## config.mk

```make
export PLATFORM = asap7
export DESIGN_NAME = fetch_stage
export DESIGN_NICKNAME = d
export VERILOG_FILES = /design/src/rtl/fetch_stage.sv
export SDC_FILE = /design/constraint.sdc
export NUM_CORES = 1
export LEC_CHECK = 0
export ABC_AREA = 1
export BUFFER_PORTS_ARGS = -buffer_cell BUFx2_ASAP7_75t_R
export CORE_MARGIN = 1
export CORE_UTILIZATION = 59
export CORNER = WC
export CTS_CLUSTER_DIAMETER = 40
export CTS_CLUSTER_SIZE = 10
export DETAILED_ROUTE_END_ITERATION = 12
export PLACE_DENSITY = 0.95
export SETUP_SLACK_MARGIN = 20.0
export SYNTH_ARGS = -nofsm -noshare
export SYNTH_HDL_FRONTEND = slang
export SYNTH_SLANG_ARGS = --single-unit
```

## constraint.sdc

```tcl
# times in ps, capacitances in fF
create_clock -name clk -period 820 [get_ports clk]
set_clock_uncertainty 10 [all_clocks]
set_input_delay 164 -clock clk [delete_from_list [all_inputs] [get_ports clk]]
set_output_delay 164 -clock clk [all_outputs]
set_load 3 [all_outputs]
```

## src/rtl/fetch_stage.sv

```systemverilog
// Instruction-fetch stage: owns the PC, addresses a combinational big-endian
// instruction memory and fills the IF/ID pipeline register. Handles load-use
// stalls, branch/jump redirects from ID, start/halt run control and faults.
//
// Ports:
//   clk, rst_n          clock, asynchronous active-low reset
//   start, start_pc     enter RUN from IDLE/HALTED at start_pc
//   stall               hold PC and IF/ID for a load-use hazard
//   redirect_valid/_pc  taken branch/jump target from ID (overrides stall)
//   imem_pc/imem_instr  instruction memory address / returned word
//   if_id_*             registered instruction, its PC+4 and valid flag
//   running             fetch FSM is in RUN
//   fetch_fault         sticky alignment/range fault flag
//   fetch_count         instructions delivered to IF/ID (wrapping)
module fetch_stage #(
    parameter int unsigned MEM_BYTES    = 16384,
    parameter bit          HALT_ON_ZERO = 1'b1
) (
    input  logic        clk,
    input  logic        rst_n,
    input  logic        start,
    input  logic [31:0] start_pc,
    input  logic        stall,
    input  logic        redirect_valid,
    input  logic [31:0] redirect_pc,
    output logic [31:0] imem_pc,
    input  logic [31:0] imem_instr,
    output logic [31:0] if_id_instr,
    output logic [31:0] if_id_pc_plus4,
    output logic        if_id_valid,
    output logic        running,
    output logic        fetch_fault,
    output logic [31:0] fetch_count
);

    localparam int unsigned AW      = 32;
    localparam logic [AW-1:0] LAST_PC = AW'(MEM_BYTES - 4);

    typedef enum logic [1:0] {
        IDLE   = 2'd0,
        RUN    = 2'd1,
        HALTED = 2'd2
    } state_t;

    state_t        state_q, state_d;
    logic [AW-1:0] pc_q, pc_d;
    logic [31:0]   instr_q, instr_d;
    logic [AW-1:0] pc_plus4_q, pc_plus4_d;
    logic          valid_q, valid_d;
    logic          fault_q, fault_d;
    logic [31:0]   count_q, count_d;

    logic [AW-1:0] pc_next_c;
    logic          pc_fault_c;
    logic          redir_bad_c;
    logic          zero_word_c;

    // Shared decode of the current fetch situation
    assign pc_next_c   = pc_q + AW'(4);
    assign pc_fault_c  = (pc_q[1:0] != 2'b00) || (pc_q > LAST_PC);
    assign redir_bad_c = (redirect_pc[1:0] != 2'b00);
    assign zero_word_c = HALT_ON_ZERO && (imem_instr == 32'd0);

    // State register
    always_ff @(posedge clk or negedge rst_n) begin
        if (!rst_n) begin
            state_q <= IDLE;
        end else begin
            state_q <= state_d;
        end
    end

    // Next-state logic; fault beats redirect, redirect beats stall and halt
    always_comb begin
        state_d = state_q;
        case (state_q)
            IDLE, HALTED: begin
                if (start) state_d = RUN;
            end
            RUN: begin
                if (pc_fault_c) begin
                    state_d = HALTED;
                end else if (redirect_valid) begin
                    if (redir_bad_c) state_d = HALTED;
                end else if (!stall && zero_word_c) begin
                    state_d = HALTED;
                end
            end
            default: state_d = IDLE;
        endcase
    end

    // Datapath next values, same priority order as the state transitions
    always_comb begin
        pc_d       = pc_q;
        instr_d    = instr_q;
        pc_plus4_d = pc_plus4_q;
        valid_d    = valid_q;
        fault_d    = fault_q;
        count_d    = count_q;
        case (state_q)
            RUN: begin
                if (pc_fault_c) begin
                    fault_d = 1'b1;
                    valid_d = 1'b0;
                end else if (redirect_valid) begin
                    // Wrong-path flush: the word fetched this cycle is dropped
                    valid_d = 1'b0;
                    instr_d = 32'd0;
                    if (redir_bad_c) begin
                        fault_d = 1'b1;
                    end else begin
                        pc_d = redirect_pc;
                    end
                end else if (stall) begin
                    pc_d = pc_q;
                end else if (zero_word_c) begin
                    valid_d = 1'b0;
                end else begin
                    pc_d       = pc_next_c;
                    instr_d    = imem_instr;
                    pc_plus4_d = pc_next_c;
                    valid_d    = 1'b1;
                    count_d    = count_q + 32'd1;
                end
            end
            default: begin
                valid_d = 1'b0;
                if (start) begin
                    // Bad start PCs are loaded anyway and fault on the first RUN cycle
                    pc_d    = start_pc;
                    fault_d = 1'b0;
                end
            end
        endcase
    end

    // PC and IF/ID registers
    always_ff @(posedge clk or negedge rst_n) begin
        if (!rst_n) begin
            pc_q       <= '0;
            instr_q    <= '0;
            pc_plus4_q <= '0;
            valid_q    <= 1'b0;
            fault_q    <= 1'b0;
            count_q    <= '0;
        end else begin
            pc_q       <= pc_d;
            instr_q    <= instr_d;
            pc_plus4_q <= pc_plus4_d;
            valid_q    <= valid_d;
            fault_q    <= fault_d;
            count_q    <= count_d;
        end
    end

    assign imem_pc        = pc_q;
    assign if_id_instr    = instr_q;
    assign if_id_pc_plus4 = pc_plus4_q;
    assign if_id_valid    = valid_q;
    assign running        = (state_q == RUN);
    assign fetch_fault    = fault_q;
    assign fetch_count    = count_q;

endmodule

```

==> results summary <==
Once routing completed, OpenROAD measured the worst setup slack at 195 ps. The total placed instance area came out at 139 sq um. The worst reg2reg path depth is 7. The setup path with the least slack is of type register to register. The proportion of power drawn by flip-flops and latches came out at 33.0%.

The fraction of layout instances using a drive strength above 1 came out at 28.1%. The share of flip-flops with an asynchronous set or reset came out at 100%. The clock-pin slew on the worst setup and hold paths is 23 ps. The fmax came out at 1.60 GHz. In the post-synthesis netlist, the biggest area contributors are DFFASRHQNx1_ASAP7_75t_R 44%, NOR2x1_ASAP7_75t_R 6.9%, OAI21x1_ASAP7_75t_R 6.9%. Along the worst path, the maximum fanout reaches 19. Entering global routing, the biggest net connects 73 pins.

The count of endpoints failing hold in the final timing report is 0. The number of placed I/O pins came out at 232. The placeable core region is 191 sq um. The wire length of the first global-routing pass came out at 3.95 mm. In the final design database the tool counted 1,303 nets. The height of the die is 15.9 um. Setup repair after global routing left no endpoint under its margin. For this block, the via count after detailed routing is 8,619. The longest clock path from root to sink contains 2 buffers. The top cell family by delay on the critical path is simple AND/OR/NAND/NOR gates. The worst path in the final design needs a cycle of 625 ps, including I/O delays and setup. The switching part of the total is 41.1%.

For flop-to-flop paths, the worst setup slack is 195 ps. Yosys instantiated no cell more often than INVx1_ASAP7_75t_R. For this block, the routed nets add up to 2.49 mm of wire. The leakage power summed over all cells is 1410 nW.

For the pin with the worst max-slew slack, the measured transition is 263 ps. The number of buffers inserted by port buffering came out at 231. Setup violations remaining at the end of the flow were counted as 0. The number of library cell types mapped by synthesis is 27. The clock tree from TritonCTS is done.

In this run the power density over the cells is 3790 nW/um^2. The run finished with clean final reports. The die width came out at 15.9 um.

Dividing the synthesized area by the synthesized cell count gives 0.136 sq um. The depth of the CTS H-tree is 4. The destination of the worst register-to-register timing path is if_id_pc_plus4[15].

The fraction of the cycle the final worst path needs is 76.3%. After routing, the total negative slack on setup checks comes to 0 ps. The portion of the post-synthesis area used by sequential elements is 43.6%. By count the netlist is led by 180 x INVx1_ASAP7_75t_R, 132 x DFFASRHQNx1_ASAP7_75t_R, 91 x NOR2x1_ASAP7_75t_R. CTS saw 132 sinks. The relative contribution of the clock network to total power is 27.0%. The number of rows created at floorplan came out at 51. The cell sitting at the root of the clock tree is a BUFx4_ASAP7_75t_R. The critical path goes through INVx1 > AND3x1 > BUFx2 > NAND3x1 > NOR2x1 > BUFx2 > NOR2x1. The post-route antenna net violation count is 0.

The first detailed-routing pass took 4 iterations. The flop and latch count out of synthesis came out at 132. The number of buffer and inverter stages on the critical path came out at 3. The largest total area in the synthesized netlist belongs to DFFASRHQNx1_ASAP7_75t_R. After the first detailed-routing iteration, the DRC count stood at 145.

The overall global routing resource usage is 12.1%. Once layout is done, the placed cells without fillers occupy 144 sq um. The critical path's largest stage delay is 124 ps. The HPWL after detailed placement came out at 1.97 mm. The total inserted antenna cells came out at 0.

The worst register-to-register path begins at state_q[0]. The via count of the first global-routing pass is 8,317. The area of the die came out at 254 sq um. The finished layout holds 1,317 standard cells, fillers aside. The aggregate global routing overflow is 0. The max-slew violation count is 0. The pre-CTS setup slack is 133 ps.

The data arrival time of the worst path came out at 724 ps. The net switching power figure came out at 0.224 mW. The fraction of synthesized cell area taken by the top area cell type is 43.6%. The cell count along the critical path is 7. The path class of the tightest hold or removal check is input port to asynchronous set/reset pin. The total clock buffers created by CTS is 17. The area of the mapped netlist came out at 115 sq um. The worst voltage drop across the vdd grid came out at 1.97 mV. The critical path's slowest cell is BUFx2_ASAP7_75t_R. The number of placed instances, taps included is 1,285. The weighted congestion reported at the end of routability-driven placement came out at 0.579. The required time of the critical path is 918 ps. The remaining design rule violation count is 0. Across the run, the number of max-cap violations was 0. The relative max-transition margin is 17.8%. The count of instances resized after the clock tree is built came out at 0. The internal power summed over all cells came out at 0.320 mW. Relative to the synthesized area, the layout overhead comes to 25.5%. The post-CTS setup buffer count came out at 0.

The number of warnings reported in the yosys synthesis log is 1. STA classifies the critical path endpoint as a register. The insertion delay to the later sink of the worst-skew pair is 124 ps.

Per report_power, the combinational group accounts for 39.9% of the total. The count of hold-fix buffers inserted at cts came out at 0. The gate count after technology mapping is 843. Once the floorplan was initialized, standard cells occupied 60.0% of the core.

The most used flip-flop cell after synthesis is DFFASRHQNx1_ASAP7_75t_R. Using the TritonRoute via totals, the vias-per-cell ratio works out to 6.54. After detailed routing, the average wire length per cell comes to 1.89 um. The worst setup path is launched from a register.
==> state kept, by name (all words and copies together) (netlist names) <==
name,cells
fetch_count,32
if_id_instr,32
if_id_pc_plus4,32
imem_pc,32
state_q,2
fetch_fault,1
if_id_valid,1
==> power groups by stage <==
stage | Clock (mW) | Sequential (mW) | Combinational [mW]
5_1_grt | 0.153 | 0.182 | 0.228
4_1_cts | 0.148 | 0.180 | 0.218
3_3_place_gp | 0 | 0.182 | 0.213
6_report | 0.148 | 0.180 | 0.218
2_1_floorplan | 0 | 0.179 | 0.167
3_5_place_dp | 0 | 0.183 | 0.216
==> metrics by stage <==
stage,util (%),hold WS [ps],total power [mW]
floorplan,-,69.0,0.346
global placement,72.5,71.0,0.395
detailed placement,72.5,71.9,0.399
CTS,75.3,57.0,0.546
global route,75.3,51.6,0.563
finish,75.3,51.4,0.545
==> kinds of logic after synthesis <==
kind of cell,after synthesis,synth area share [%]
buffers and inverters,217,9.43
AO/OA/AOI/OAI,175,18.2
AND/OR/NAND/NOR,288,24.5
flip-flops,132,43.6
XOR/XNOR,30,4.19
other,1,0.0381
==> routing by layer <==
layer  routed length [um]  track usage (%)
M2                    761             25.6
M3                   1240             24.8
M4                    389             6.01
M5                     98             3.00
M6                      1                0
M7                      0                0
==> worst max-delay path by stage <==
stage / from / endpoint
2_1_floorplan: redirect_valid / fetch_count[16]
3_3_place_gp: imem_instr[18] / imem_pc[26]
3_5_place_dp: imem_instr[18] / imem_pc[27]
4_1_cts: state_q[0] / if_id_pc_plus4[31]
5_1_grt: state_q[0] / if_id_pc_plus4[19]
6_report: state_q[0] / if_id_pc_plus4[15]
==> placed cells by master, fill, tap and decap left out, drive strengths merged <==
cell type / netlist / routed
OR3: 2 / 2
XOR2: 30 / 30
BUF: 36 / 265
CKINVDC: 0 / 2
NOR3: 12 / 12
AOI22: 26 / 26
AO22: 3 / 3
OR4: 33 / 33
AND4: 5 / 5
INV: 181 / 191
OA21: 10 / 10
OA211: 1 / 1
DFFASRHQN: 132 / 132
NAND3: 18 / 18
AOI21: 48 / 48
OAI21: 68 / 68
NOR2: 92 / 92
AND2: 17 / 17
AND3: 27 / 27
TIEHI: 1 / 132
AO21: 16 / 16
NAND2: 82 / 82
AOI221: 3 / 3
==> cell type report <==
type / count / area, sq um
Clock buffer: 20 / 3.82
Inverter: 181 / 7.98
Sequential cell: 132 / 50.0
Fill cell: 919 / 47.1
Tap cell: 102 / 2.97
Multi-Input combinational cell: 493 / 53.8
Clock inverter: 12 / 1.57
Timing Repair Buffer: 245 / 18.0
Tie cell: 132 / 5.77
No activity file was read; power rests on OpenSTA's default activity.
